[src/rtl/uart_fifo_pkg.sv]
// Shared constants and types for the UART FIFO write/read controllers.
package uart_fifo_pkg;

    localparam int DATA_W      = 8;
    localparam int FIFO_DEPTH  = 256;
    localparam int BATCH_LEN_W = $clog2(FIFO_DEPTH) + 1;

    typedef enum logic [1:0] {
        IDLE = 2'd0,
        HOLD = 2'd1,
        GAP  = 2'd2
    } fifo_wr_state_t;

endpackage

[src/rtl/fifo_wr_batch_tmr.sv]
// Counts bytes written into the FIFO and announces a batch when it reaches
// BATCH_LEN bytes, or when a partial batch has been idle for IDLE_TIMEOUT cycles.
module fifo_wr_batch_tmr #(
    parameter int BATCH_LEN    = 16,
    parameter int IDLE_TIMEOUT = 1000,
    parameter int LEN_W        = 9
) (
    input  logic             sys_clk,
    input  logic             sys_rst_n,
    input  logic             wr_pulse,
    output logic             batch_rdy,
    output logic [LEN_W-1:0] batch_len
);

    localparam int TMR_W = $clog2(IDLE_TIMEOUT + 1);

    logic [LEN_W-1:0] byte_cnt_reg;
    logic [TMR_W-1:0] tmr_reg;
    logic             batch_rdy_reg;
    logic [LEN_W-1:0] batch_len_reg;

    // A write always clears the timer, so the two flush causes are mutually exclusive.
    always_ff @(posedge sys_clk or negedge sys_rst_n) begin
        if (!sys_rst_n) begin
            byte_cnt_reg  <= '0;
            tmr_reg       <= '0;
            batch_rdy_reg <= 1'b0;
            batch_len_reg <= '0;
        end else begin
            batch_rdy_reg <= 1'b0;
            batch_len_reg <= '0;
            if (wr_pulse) begin
                tmr_reg <= '0;
                if (byte_cnt_reg == LEN_W'(BATCH_LEN - 1)) begin
                    batch_rdy_reg <= 1'b1;
                    batch_len_reg <= LEN_W'(BATCH_LEN);
                    byte_cnt_reg  <= '0;
                end else begin
                    byte_cnt_reg <= byte_cnt_reg + 1'b1;
                end
            end else if (byte_cnt_reg != '0) begin
                if (tmr_reg == TMR_W'(IDLE_TIMEOUT - 1)) begin
                    batch_rdy_reg <= 1'b1;
                    batch_len_reg <= byte_cnt_reg;
                    byte_cnt_reg  <= '0;
                    tmr_reg       <= '0;
                end else begin
                    tmr_reg <= tmr_reg + 1'b1;
                end
            end
        end
    end

    assign batch_rdy = batch_rdy_reg;
    assign batch_len = batch_len_reg;

endmodule

[src/rtl/fifo_wr_ctrl.sv]
// UART FIFO write controller: one-byte hold buffer for backpressure, drop accounting
// and batch signalling. Define FIFO_WR_STATS_EN to implement drop_cnt/overflow.
module fifo_wr_ctrl #(
    parameter int DATA_W       = uart_fifo_pkg::DATA_W,
    parameter int FIFO_DEPTH   = uart_fifo_pkg::FIFO_DEPTH,
    parameter int BATCH_LEN    = 16,
    parameter int IDLE_TIMEOUT = 1000
) (
    input  logic                       sys_clk,
    input  logic                       sys_rst_n,
    input  logic                       rx_done,
    input  logic [DATA_W-1:0]          rx_data,
    input  logic                       fifo_full,
    output logic                       fifo_wr_en,
    output logic [DATA_W-1:0]          fifo_din,
    output logic                       batch_rdy,
    output logic [$clog2(FIFO_DEPTH):0] batch_len,
    output logic [15:0]                drop_cnt,
    output logic                       overflow
);

    import uart_fifo_pkg::*;

    localparam int LEN_W = $clog2(FIFO_DEPTH) + 1;

    fifo_wr_state_t    state_reg, state_next;
    logic              wr_en_reg, wr_en_next;
    logic [DATA_W-1:0] din_reg, din_next;
    logic              hold_valid_reg, hold_valid_next;
    logic [DATA_W-1:0] hold_data_reg, hold_data_next;

    always_ff @(posedge sys_clk or negedge sys_rst_n) begin
        if (!sys_rst_n) begin
            state_reg      <= IDLE;
            wr_en_reg      <= 1'b0;
            din_reg        <= '0;
            hold_valid_reg <= 1'b0;
            hold_data_reg  <= '0;
        end else begin
            state_reg      <= state_next;
            wr_en_reg      <= wr_en_next;
            din_reg        <= din_next;
            hold_valid_reg <= hold_valid_next;
            hold_data_reg  <= hold_data_next;
        end
    end

    always_comb begin
        state_next = state_reg;
        case (state_reg)
            IDLE:    if (rx_done) state_next = fifo_full ? HOLD : GAP;
            HOLD:    if (!fifo_full) state_next = GAP;
            GAP:     state_next = hold_valid_next ? HOLD : IDLE;
            default: state_next = IDLE;
        endcase
    end

    // In HOLD the hold slot is released first, so a byte arriving in the same
    // cycle as the held byte's write takes its place instead of being dropped.
    always_comb begin
        wr_en_next      = 1'b0;
        din_next        = din_reg;
        hold_valid_next = hold_valid_reg;
        hold_data_next  = hold_data_reg;
        case (state_reg)
            IDLE: begin
                if (rx_done && !fifo_full) begin
                    wr_en_next = 1'b1;
                    din_next   = rx_data;
                end else if (rx_done) begin
                    hold_valid_next = 1'b1;
                    hold_data_next  = rx_data;
                end
            end
            HOLD: begin
                if (!fifo_full) begin
                    wr_en_next      = 1'b1;
                    din_next        = hold_data_reg;
                    hold_valid_next = 1'b0;
                end
                if (rx_done && !hold_valid_next) begin
                    hold_valid_next = 1'b1;
                    hold_data_next  = rx_data;
                end
            end
            GAP: begin
                if (rx_done && !hold_valid_reg) begin
                    hold_valid_next = 1'b1;
                    hold_data_next  = rx_data;
                end
            end
            default: ;
        endcase
    end

    assign fifo_wr_en = wr_en_reg;
    assign fifo_din   = din_reg;

`ifdef FIFO_WR_STATS_EN
    logic        byte_drop;
    logic [15:0] drop_cnt_reg;
    logic        overflow_reg;

    assign byte_drop = rx_done && ((state_reg == HOLD && fifo_full) ||
                                   (state_reg == GAP && hold_valid_reg));

    always_ff @(posedge sys_clk or negedge sys_rst_n) begin
        if (!sys_rst_n) begin
            drop_cnt_reg <= '0;
            overflow_reg <= 1'b0;
        end else if (byte_drop) begin
            if (drop_cnt_reg != 16'hFFFF) drop_cnt_reg <= drop_cnt_reg + 1'b1;
            overflow_reg <= 1'b1;
        end
    end

    assign drop_cnt = drop_cnt_reg;
    assign overflow = overflow_reg;
`else
    assign drop_cnt = '0;
    assign overflow = 1'b0;
`endif

    fifo_wr_batch_tmr #(
        .BATCH_LEN    (BATCH_LEN),
        .IDLE_TIMEOUT (IDLE_TIMEOUT),
        .LEN_W        (LEN_W)
    ) u_batch_tmr (
        .sys_clk   (sys_clk),
        .sys_rst_n (sys_rst_n),
        .wr_pulse  (wr_en_reg),
        .batch_rdy (batch_rdy),
        .batch_len (batch_len)
    );

endmodule

[config.mk]
export PLATFORM = asap7
export DESIGN_NAME = fifo_wr_ctrl
export DESIGN_NICKNAME = d
export VERILOG_FILES = /design/src/rtl/uart_fifo_pkg.sv /design/src/rtl/fifo_wr_batch_tmr.sv /design/src/rtl/fifo_wr_ctrl.sv
export SDC_FILE = /design/constraint.sdc
export NUM_CORES = 1
export LEC_CHECK = 0
export BUFFER_PORTS_ARGS = -buffer_cell BUFx2_ASAP7_75t_R
export CAP_MARGIN = 20
export CORE_MARGIN = 0.5
export CORE_UTILIZATION = 57
export CORNER = TC
export CTS_CLUSTER_DIAMETER = 40
export DETAILED_ROUTE_END_ITERATION = 8
export PLACE_DENSITY = 0.84
export SYNTH_ARGS = -nofsm -noshare
export SYNTH_HDL_FRONTEND = slang
export SYNTH_SLANG_ARGS = --single-unit
export TNS_END_PERCENT = 50
[constraint.sdc]
# times in ps, capacitances in fF
create_clock -name sys_clk -period 370 [get_ports sys_clk]
set_clock_uncertainty 20 [all_clocks]
set_input_delay 18.5 -clock sys_clk [delete_from_list [all_inputs] [get_ports sys_clk]]
set_output_delay 18.5 -clock sys_clk [all_outputs]
set_load 2 [all_outputs]
* Word-level counts from Yosys, hierarchy flattened
Cells that the tools add are included.
** Word-level totals
- Latch bits :: 0
- RAM bits :: 0
- Register bits :: 49
- Bits in read-only memories :: 0
- Logic and storage cells :: 75
- Memories :: 0
- Output and inout port bits :: 36
** Cells by class
- Multiplexer cells :: 38
- Reductions and logical operators :: 16
- Shift-type cells :: 0
- Multiply operators :: 0
- Add/subtract/negate cells :: 2
- Bitwise logic cells :: 0
- Div/mod/pow operators :: 0
- Equality and inequality tests :: 10
- Magnitude comparators :: 0
** Operators with widths (count)
- $mux W9 :: 7
- $mux W8 :: 6
- $mux W10 :: 3
- $pmux W8 S3 :: 1
- $pmux W8 S2 :: 1
- $mux W1 :: 13
- $ne A2 B2 Y1 const B :: 6
- $add A10 B1 Y10 const B :: 1
- $eq A10 B10 Y1 const B :: 1
- $add A9 B1 Y9 const B :: 1
- $eq A9 B4 Y1 const B :: 1
- $reduce_bool A9 Y1 :: 1
- $mux W2 :: 3
- $pmux W2 S3 :: 1
- $reduce_bool A2 Y1 :: 3
- $mux W5 :: 1
- $reduce_and A5 Y1 :: 1
- $reduce_and A2 Y1 :: 2
- $logic_and A1 B1 Y1 :: 3
- $logic_not A1 Y1 :: 3
- $pmux W1 S3 :: 1
- $reduce_and A3 Y1 :: 1
- $reduce_bool A3 Y1 :: 1
- $eq A2 B1 Y1 const B :: 1
- 3 further kinds :: 3

* Depth between registers and ports, before layout
Gate-level depths: netlist (run 1).
- Word-level depth :: 8
- Depth in mapped cells :: 8
- Gate-level depth less buffers :: 6

* Modules after synthesis
A second synthesis (run 1) with hierarchy kept.
** Unflattened totals
- Cell total of the unflattened synthesis :: 257
- Area, all modules :: 37.558 um^2
** Modules (own cells, without submodules)
- fifo_wr_batch_tmr :: seq. area each 10.993 um^2, area each 20.937 um^2, cells each 136, instances 1
- fifo_wr_ctrl :: seq. area each 7.582 um^2, area each 16.621 um^2, cells each 121, instances 1

* Least setup slack after synthesis (run 1)
OpenSTA, ideal clock, no wires.
- Kind :: reg-to-reg
- Start point :: register u_batch_tmr.tmr_reg[5]
- End point :: register u_batch_tmr.byte_cnt_reg[5]
- Data arrival time :: 278.1 ps
- Required time :: 341.4 ps
- Path slack :: 63.3 ps
- Period minus slack after synthesis :: 306.7 ps
- Stages on the path, launching flop included :: 7
- Cell sequence :: DFFASRHQNx1 > OR4x1 > OR5x1 > OR3x1 > BUFx6f > AND3x1 > AO21x2
** Between the ends
- Cells in the longest elaborated chain, start to end :: 3
** RTL lines
- from (decl) :: RTL line fifo_wr_batch_tmr.sv:18 : logic [TMR_W-1:0] tmr_reg;
- from (signal assigned) :: RTL line fifo_wr_batch_tmr.sv:48 : tmr_reg <= tmr_reg + 1'b1;
- $eq A10 B10 Y1 :: RTL line fifo_wr_batch_tmr.sv:42 : if (tmr_reg == TMR_W'(IDLE_TIMEOUT - 1)) begin
- $reduce_bool A2 Y1 (no line)
- $reduce_and A2 Y1 (no line)
- to (signal assigned) :: RTL line fifo_wr_batch_tmr.sv:39 : byte_cnt_reg <= byte_cnt_reg + 1'b1;
- to (decl) :: RTL line fifo_wr_batch_tmr.sv:17 : logic [LEN_W-1:0] byte_cnt_reg;
No other way between the ends.
A chain may end at the register's enable or synchronous reset.

* Final worst setup path (run 1)
- Start point :: register u_batch_tmr.tmr_reg[0]
- End point :: register u_batch_tmr.batch_len_reg[1] (netlist: u_batch_tmr.batch_len[1])
** Between the ends
- Cells in the longest elaborated chain, start to end :: 4
** RTL lines
- $eq A10 B10 Y1 :: RTL line fifo_wr_batch_tmr.sv:42
- $mux W9 :: RTL line fifo_wr_batch_tmr.sv:42
- $mux W9 :: RTL line fifo_wr_batch_tmr.sv:41 : end else if (byte_cnt_reg != '0) begin
- $mux W9 :: RTL line fifo_wr_batch_tmr.sv:32 : if (wr_pulse) begin
- to (signal assigned) :: RTL line fifo_wr_batch_tmr.sv:36 : batch_len_reg <= LEN_W'(BATCH_LEN);
- to (signal assigned) :: RTL line fifo_wr_batch_tmr.sv:44 : batch_len_reg <= byte_cnt_reg;
- to (decl) :: RTL line fifo_wr_batch_tmr.sv:20 : logic [LEN_W-1:0] batch_len_reg;
No other way between the ends.

==> impl_metrics.tcl, run 1 <==
set metrics [dict create \
    power_density_nw_per_um2 9610 \
    netlist_top_cells_area "DFFASRHQNx1 51%, BUFx2 4.6%, NOR2x1 4.6%, INVx1 4.3%, AO21x1 3.8%" \
    hold_viol 0 \
    worstSetupEndpointType "register" \
    r2r_setup_slack_ps 34 \
    vias_per_cell 5.89 \
    max_stage_delay_ps 85 \
    hpwl_um 383 \
    setup_tns_ps 0 \
    min-delay-start "rx_data[2]" \
    initialDrtViolationCount 63 \
    die_w_um 8.99 \
    fin_nets 377 \
    cp_top_family "simple AND/OR/NAND/NOR gates" \
    synth_cells 250 \
    yosysTopAreaCell "DFFASRHQNx1" \
    clock.fmax_mhz 2980 \
    crit_buf_inv 1 \
    worstMarginPinSlew_ps 172 \
    largest_reg_flops 10 \
    clockRootBuffer "BUFx2" \
    slowest_stage "DFFASRHQNx1" \
    synth_common_cells "49 x DFFASRHQNx1, 36 x INVx1, 23 x BUFx2, 19 x NOR2x1, 16 x AO21x1" \
    cts_buffers 5 \
    first_global_vias 2371 \
    ys.flop_type "DFFASRHQNx1" \
    finalSetupViolations 0 \
    yosysMostFrequentCell "DFFASRHQNx1" \
    finalCritPeriodShare_pct 90.7 \
    drive_gt1_share_pct 33.1 \
    drtPass1Iterations 3 \
    ys_seq_area_share_pct 51.0 \
    drv_slew 0 \
    power_mw 0.429 \
    crit_type "register to register" \
    clockBufferDepth 2 \
    yosys_warnings 1 \
    start_util_pct 58.6 \
    netlist_area_um2 36.4 \
    synth_cell_type_count 31 \
    cp_data_arrival_time_ps 352 \
    hold_class "primary input to register" \
    grt_usage_pct 9.45 \
    core_area_um2 62.2 \
    critPathLaunchType "register" \
    portBuffers 30 \
    synthToLayoutAreaGrowth_pct 22.6 \
    period_needed_ps 336 \
    wire_per_inst_um 1.36 \
    rsz0062_at_grt "no" \
    synthArstFlopShare_pct 100 \
    post-synth-top-area-fraction_pct 51.0 \
    max_cap_violations 0 \
    antenna_cells 0 \
    routed_wirelength_um 577 \
    outcome "complete, no violations" \
    ys_ff_latch 49 \
    die-area_um2 80.9 \
    critPathRequiredTime_ps 386 \
    overflow 0 \
    io_pins 48 \
    clkTransAtPathRegs_ps 41 \
    r2r_start "u_batch_tmr.tmr_reg[0]" \
    die-height_um 8.99 \
    tritoncts "done" \
    ctsHoldBuffers 33 \
    num_vias 2496 \
    ant_nets 0 \
    syn_avg_cell_area_um2 0.146 \
    post_cts_resize_count 0 \
    rows 29 \
    finish.utilization_pct 71.8 \
    path_cells "OR3x1, OR5x1, OR3x1, BUFx3, NOR2x1" \
    drc 0 \
    ir_worst_vdd_mv 3.44 \
    startpoint "u_batch_tmr.tmr_reg[0]" \
    max_slew_margin_pct 46.2 \
    leakage_nw 28.5 \
    grt_pass1_wl_um 972 \
    insertion_delay_ps 55 \
    gp_congestion 0.578 \
    grt_max_degree 40 \
    htreeDepth 2 \
    cts.sinks 49 \
    critPathMaxFanout 6 \
    cts_setup_buffers 0 \
    cp_common_cell "OR3x1" \
]
per-layer routing:
layer,track usage (%),routed length (um)
M2,20.9,188
M3,20.6,314
M4,1.63,56
M5,2.85,19
M6,0,0
M7,0,0
layout make-up:
| cell class | instances | area (um2) |
|---|---|---|
| Clock inverter | 1 | 0.0729 |
| Fill cell | 308 | 17.5 |
| Timing Repair Buffer | 72 | 5.35 |
| Tie cell | 66 | 2.89 |
| Inverter | 38 | 1.69 |
| Clock buffer | 7 | 0.612 |
| Tap cell | 58 | 1.69 |
| Sequential cell | 49 | 18.6 |
| Multi-Input combinational cell | 133 | 13.8 |
metrics by stage:
step | hold slack, ps | instance area [um2] | setup slack (ps) | instances
after detailed placement | 25.9 | 41.4 | 39.6 | 381
after CTS | 0.427 | 44.5 | 35.8 | 422
final | 8.16 | 44.6 | 34.3 | 424
after global placement | 25.7 | 41.4 | 43.5 | 381
after global routing | 5.78 | 44.6 | 26.6 | 424
after floorplan | -22.7 | 39.2 | 63.3 | 314
power by group:
| group | internal, mW | switching (mW) | leakage [nW] |
|---|---|---|---|
| Clock | 0.0267 | 0.0466 | 0.725 |
| Combinational | 0.0765 | 0.0763 | 20.0 |
| Sequential | 0.164 | 0.0389 | 7.84 |
placed cells by master, fill, tap and decap left out, types with 2 or more instances in the layout:
cell type / Yosys / final
INVx1: 36 / 36
AO21x2: 2 / 2
DFFASRHQNx1: 49 / 49
OAI21x1: 8 / 8
OR3x1: 9 / 9
NOR2x1: 19 / 19
INVx2: 2 / 2
AOI21x1: 8 / 8
OR5x1: 2 / 2
OR4x1: 7 / 7
NAND2x1: 13 / 13
TIEHIx1: 1 / 49
TIELOx1: 1 / 17
BUFx2: 23 / 71
XOR2x2: 4 / 4
OA21x2: 8 / 8
AND3x1: 8 / 8
OA211x2: 12 / 12
BUFx3: 0 / 7
AND2x2: 7 / 7
AND5x1: 2 / 2
AO21x1: 16 / 16
OA22x2: 2 / 2
final timing paths:
kind,endpoint,depth (start not counted)
max,u_batch_tmr.batch_len[1],5
min,hold_data_reg[2],5
max reg2reg,u_batch_tmr.batch_len[1],5
min reg2reg,fifo_din[1],1
max in group asynchronous,u_batch_tmr.byte_cnt_reg[7],6
min in group asynchronous,u_batch_tmr.batch_rdy,6
cells by family (layout without fill, tap and decap cells):
| kind of cell | Yosys count | count (layout) | share of synthesized area, % |
|---|---|---|---|
| DFF | 49 | 49 | 51.0 |
| buffers and inverters | 66 | 118 | 11.0 |
| AOI/OAI and AO/OA | 58 | 58 | 17.4 |
| and+or+nand+nor | 70 | 70 | 18.2 |
| other | 2 | 66 | 0.240 |
| xor gates and xnor gates | 5 | 5 | 2.20 |
worst min-delay path: cells and delay by family:
family,cells,cell delay [ps]
AOI/OAI and AO/OA,1,20
buffers and inverters,4,67
Note: power is estimated with default switching activity, not from simulation.
==> run 2: changes to the inputs <==
--- a/config.mk
+++ b/config.mk
@@ -5,14 +5,14 @@
 export SDC_FILE = /design/constraint.sdc
 export NUM_CORES = 1
 export LEC_CHECK = 0
-export BUFFER_PORTS_ARGS = -buffer_cell BUFx2_ASAP7_75t_R
 export CAP_MARGIN = 20
 export CORE_MARGIN = 0.5
-export CORE_UTILIZATION = 57
+export CORE_UTILIZATION = 63
 export CORNER = TC
 export CTS_CLUSTER_DIAMETER = 40
 export DETAILED_ROUTE_END_ITERATION = 8
-export PLACE_DENSITY = 0.84
+export DONT_BUFFER_PORTS = 1
+export PLACE_DENSITY = 0.83
 export SYNTH_ARGS = -nofsm -noshare
 export SYNTH_HDL_FRONTEND = slang
 export SYNTH_SLANG_ARGS = --single-unit
==> impl_metrics.tcl, run 2 (synthesis results as in run 1) <==
set metrics [dict create \
    fin_area_um2 44.0 \
    routed_wirelength_um 594 \
    crit_buf_inv 1 \
    hold_viol 0 \
    internal-power_mw 0.269 \
    critPathRequiredTime_ps 386 \
    drive_gt1_share_pct 31.6 \
    die-area_um2 74.0 \
    m2Wirelength_um 187 \
    route.m3.wl_um 323 \
    dpl_cell_area_um2 39.0 \
    setup_slack_ps 40.2 \
    cts_buffers 5 \
    outcome "complete, no violations" \
    die_w_um 8.60 \
    finish.utilization_pct 77.0 \
    finalSetupViolations 0 \
    rows 28 \
    seq_power_share_pct 47.2 \
    gp_congestion 0.552 \
    cts.sinks 49 \
    core_area_um2 57.2 \
    ir_worst_vdd_mv 3.03 \
    clkTransAtPathRegs_ps 42 \
    clockRootBuffer "BUFx2" \
    worstSetupEndpointType "register" \
    drc 0 \
    drtPass1Iterations 3 \
    power_density_nw_per_um2 9830 \
    fin_nets 370 \
    rsz0062_at_grt "no" \
    tritoncts "done" \
    dp_worst_setup_slack_ps 45.6 \
    power_frac_clock_pct 16.9 \
    wire_per_inst_um 1.43 \
    whs_ps 3.91 \
    grt_usage_pct 10.4 \
    die-height_um 8.60 \
    max_slew_margin_pct 54.1 \
    max_cap_violations 0 \
    io_pins 48 \
    clock.fmax_mhz 3030 \
    finalCritPeriodShare_pct 89.1 \
    num_vias 2509 \
    insertion_delay_ps 56 \
    max_stage_delay_ps 81 \
    start_util_pct 63.7 \
    worstMarginPinSlew_ps 147 \
    power_mw 0.432 \
    critPathLaunchType "register" \
    hpwl_um 365 \
    largest_reg_flops 10 \
    vias_per_cell 6.06 \
    fillers 260 \
    portBuffers 0 \
    clockBufferDepth 2 \
    dp_cells 347 \
    final_common_cell "BUFx2" \
    setup_tns_ps 0 \
    htreeDepth 2 \
    drv_slew 0 \
    final_cell_mix "65 x BUFx2, 49 x DFFASRHQNx1, 49 x TIEHIx1, 36 x INVx1, 19 x NOR2x1" \
    antenna_cells 0 \
    critPathMaxFanout 6 \
    path_cells "OR4x1, OR5x1, OR3x1, BUFx3, NOR2x1" \
    synthToLayoutAreaGrowth_pct 20.8 \
    period_needed_ps 330 \
    grt_max_degree 36 \
    p_comb_share_pct 35.9 \
    post_cts_resize_count 0 \
    dr_wl_m4_um 67 \
    ant_nets 0 \
    switching_share_pct 37.8 \
    cp_top_family "simple AND/OR/NAND/NOR gates" \
    grt_pass1_wl_mm 1.01 \
    crit_type "register to register" \
    initialDrtViolationCount 24 \
    leakage_nw 27.5 \
    fin_cells 414 \
    hold_class "primary input to register" \
    switchingPower_mw 0.163 \
    first_global_vias 2378 \
    overflow 0 \
    slowest_stage "DFFASRHQNx1" \
    cp_data_arrival_time_ps 346 \
]
run 2: per-layer routing:
metal	track usage (%)	share of wire, %	vias to the layer above
M1	-	-	951
M2	22.5	31	1361
M3	22.0	54	169
M4	3.46	11	28
M5	2.76	2.7	0
M6	0	0	0
M7	0	0	-
run 2: worst paths after layout:
kind | cells past startpoint | to | startpoint | slack, ps
setup / recovery | 5 | u_batch_tmr.batch_len[2] | u_batch_tmr.tmr_reg[5] | 40
hold / removal | 4 | hold_valid_reg | rx_done | 4
setup reg to reg | 5 | u_batch_tmr.batch_len[2] | u_batch_tmr.tmr_reg[5] | 40
hold reg to reg | 1 | u_batch_tmr.byte_cnt_reg[4] | u_batch_tmr.byte_cnt_reg[4] | 43
max in group asynchronous | 5 | fifo_din[1] | sys_rst_n | 266
min in group asynchronous | 5 | u_batch_tmr.tmr_reg[9] | sys_rst_n | 8
run 2: power by group through the flow:
| stage | clock, mW | sequential [mW] | combinational (mW) |
|---|---|---|---|
| 6_report | 0.0730 | 0.204 | 0.155 |
| 5_1_grt | 0.0772 | 0.206 | 0.162 |
| 4_1_cts | 0.0740 | 0.203 | 0.152 |
| 3_5_place_dp | 0 | 0.208 | 0.120 |
| 3_3_place_gp | 0 | 0.207 | 0.118 |
| 2_1_floorplan | 0 | 0.195 | 0.133 |
run 2: cell type report:
cell class,instances,area [um2],area share [%]
Sequential cell,49,18.6,42.2
Clock inverter,1,0.0729,0.166
Tap cell,56,1.63,3.71
Multi-Input combinational cell,133,13.8,31.3
Tie cell,66,2.89,6.56
Clock buffer,6,0.569,1.29
Timing Repair Buffer,65,4.81,10.9
Inverter,38,1.69,3.84
run 2: timing repair:
action                    4_1_cts  5_1_grt
hold buffers                   60        0
hold endpoints to repair       69        0
setup buffers                   0        0
run 2: worst reg2reg max path, stage delays in order, from the launching register on:
cell         delay [ps]
DFFASRHQNx1          81
OR4x1                50
OR5x1                65
OR3x1                48
BUFx3                34
NOR2x1               14
==> run 3: changes to the inputs <==
==> constraint.sdc (replaced) <==
# times in ps, capacitances in fF
create_clock -name sys_clk -period 370 [get_ports sys_clk]
set_clock_uncertainty 20 [all_clocks]
set_input_delay 55.5 -clock sys_clk [delete_from_list [all_inputs] [get_ports sys_clk]]
set_output_delay 55.5 -clock sys_clk [all_outputs]
set_load 2 [all_outputs]
==> impl_metrics.tcl, run 3 (synthesis results as in run 1) <==
set metrics [dict create \
    wire_per_inst_um 1.39 \
    hpwl_um 365 \
    cp_data_arrival_time_ps 346 \
    r2r_start "u_batch_tmr.tmr_reg[5]" \
    cts.sinks 49 \
    cts_buffers 5 \
    gp_congestion 0.552 \
    io_pins 48 \
    grt_pass1_wl_um 873 \
    finalSetupViolations 0 \
    hold_class "primary input to register" \
    setup_slack_ps 40.0 \
    drive_gt1_share_pct 22.7 \
    portBuffers 0 \
    critPathMaxFanout 6 \
    rows 28 \
    clkTransAtPathRegs_ps 42 \
    synthToLayoutAreaGrowth_pct 12.6 \
    routed_wirelength_um 518 \
    antenna_cells 0 \
    outcome "complete, no violations" \
    whs_ps 2.63 \
    max_slew_margin_pct 31.4 \
    num_vias 2258 \
    overflow 0 \
    die_w_um 8.60 \
    dp_cells 347 \
    clockRootBuffer "BUFx2" \
    worstMarginPinSlew_ps 220 \
    worstSetupEndpointType "register" \
    max_cap_violations 0 \
    timing.rr.end "u_batch_tmr.batch_len[1]" \
    htreeDepth 2 \
    drv_slew 0 \
    fillers 292 \
    drtPass1Iterations 3 \
    finalCritPeriodShare_pct 89.2 \
    ir_worst_vdd_mv 2.65 \
    tritoncts "done" \
    r2r_setup_slack_ps 40 \
    switchingPower_mw 0.156 \
    drc 0 \
    worstSetupEndpoint "u_batch_tmr.batch_len[1]" \
    final_cell_mix "49 x DFFASRHQNx1, 49 x TIEHIx1, 36 x INVx1, 24 x BUFx2, 19 x NOR2x1" \
    startpoint "u_batch_tmr.tmr_reg[5]" \
    die-height_um 8.60 \
    rsz0062_at_grt "no" \
    dp_worst_setup_slack_ps 45.6 \
    grt_usage_pct 9.03 \
    fin_cells 373 \
    p_comb_share_pct 32.8 \
    fin_nets 329 \
    power_density_nw_per_um2 10000 \
    start_util_pct 63.7 \
    power_mw 0.412 \
    core_area_um2 57.2 \
    initialDrtViolationCount 33 \
    first_global_vias 2100 \
    largest_reg_flops 10 \
    hold_viol 0 \
    ant_nets 0 \
    insertion_delay_ps 56 \
    critPathLaunchType "register" \
    grt_max_degree 50 \
    clock.fmax_mhz 3030 \
    vias_per_cell 6.05 \
    leakage_nw 24.3 \
    r2r_cells 5 \
    setup_tns_ps 0 \
    seq_power_share_pct 49.5 \
    min-delay-start "rx_data[0]" \
    power_frac_clock_pct 17.6 \
    clockBufferDepth 2 \
    crit_type "register to register" \
    period_needed_ps 330 \
    critPathRequiredTime_ps 386 \
    internal-power_mw 0.256 \
    switching_share_pct 37.9 \
    die-area_um2 74.0 \
]
-- run 3: critical path, stage by stage (launching register included) --
cell	delay (ps)
DFFASRHQNx1	81
OR4x1	50
OR5x1	64
OR3x1	47
BUFx3	33
NOR2x1	12
-- run 3: power by group through the flow --
| stage | registers (mW) | clock network [mW] | logic, mW |
|---|---|---|---|
| final | 0.204 | 0.0726 | 0.135 |
| after global routing | 0.206 | 0.0780 | 0.141 |
| after CTS | 0.203 | 0.0740 | 0.134 |
| after detailed placement | 0.208 | 0 | 0.120 |
| after global placement | 0.207 | 0 | 0.118 |
| after floorplan | 0.195 | 0 | 0.133 |
-- run 3: per-layer routing --
layer	vias to the layer above	track usage, %	wire length (um)
M1	869	-	-
M2	1218	19.3	174
M3	142	18.2	262
M4	29	3.68	60
M5	0	3.16	19
M6	0	0	0
M7	-	0	0
-- run 3: timing repair --
item / in CTS / in global routing
setup buffers: 0 / 0
setup endpoints to repair: 0 / 0
hold buffers: 17 / 2
hold endpoints to repair: 65 / 1
gates resized for setup: 0 / 0
-- run 3: cell type report --
type	count	area, um2	share of cell area [%]
clock inverters	1	0.0729	0.178
clock buffers	6	0.569	1.39
inverters	38	1.69	4.12
well taps	56	1.63	3.98
multi-input cells	133	13.8	33.6
repair buffers	24	1.82	4.44
tie cells	66	2.89	7.04
flip-flops and latches	49	18.6	45.3
-- run 3: worst min path at each step --
| stage | endpoint | slack (ps) | cells past startpoint |
|---|---|---|---|
| 2_1_floorplan | fifo_din[0] | 14 | 0 |
| 3_3_place_gp | u_batch_tmr.batch_len[7] | 15 | 0 |
| 3_5_place_dp | u_batch_tmr.byte_cnt_reg[6] | 15 | 0 |
| 4_1_cts | fifo_wr_en | 1 | 3 |
| 5_1_grt | hold_data_reg[0] | 0.4 | 4 |
| 6_report | hold_data_reg[0] | 3 | 4 |
-- run 3: per-stage QoR --
stage                     util (%)  cell area (um2)
after floorplan                  -             39.2
after global placement        68.2             39.0
after detailed placement      68.2             39.0
after CTS                     71.5             40.9
final                         71.8             41.0
after global routing          71.8             41.0
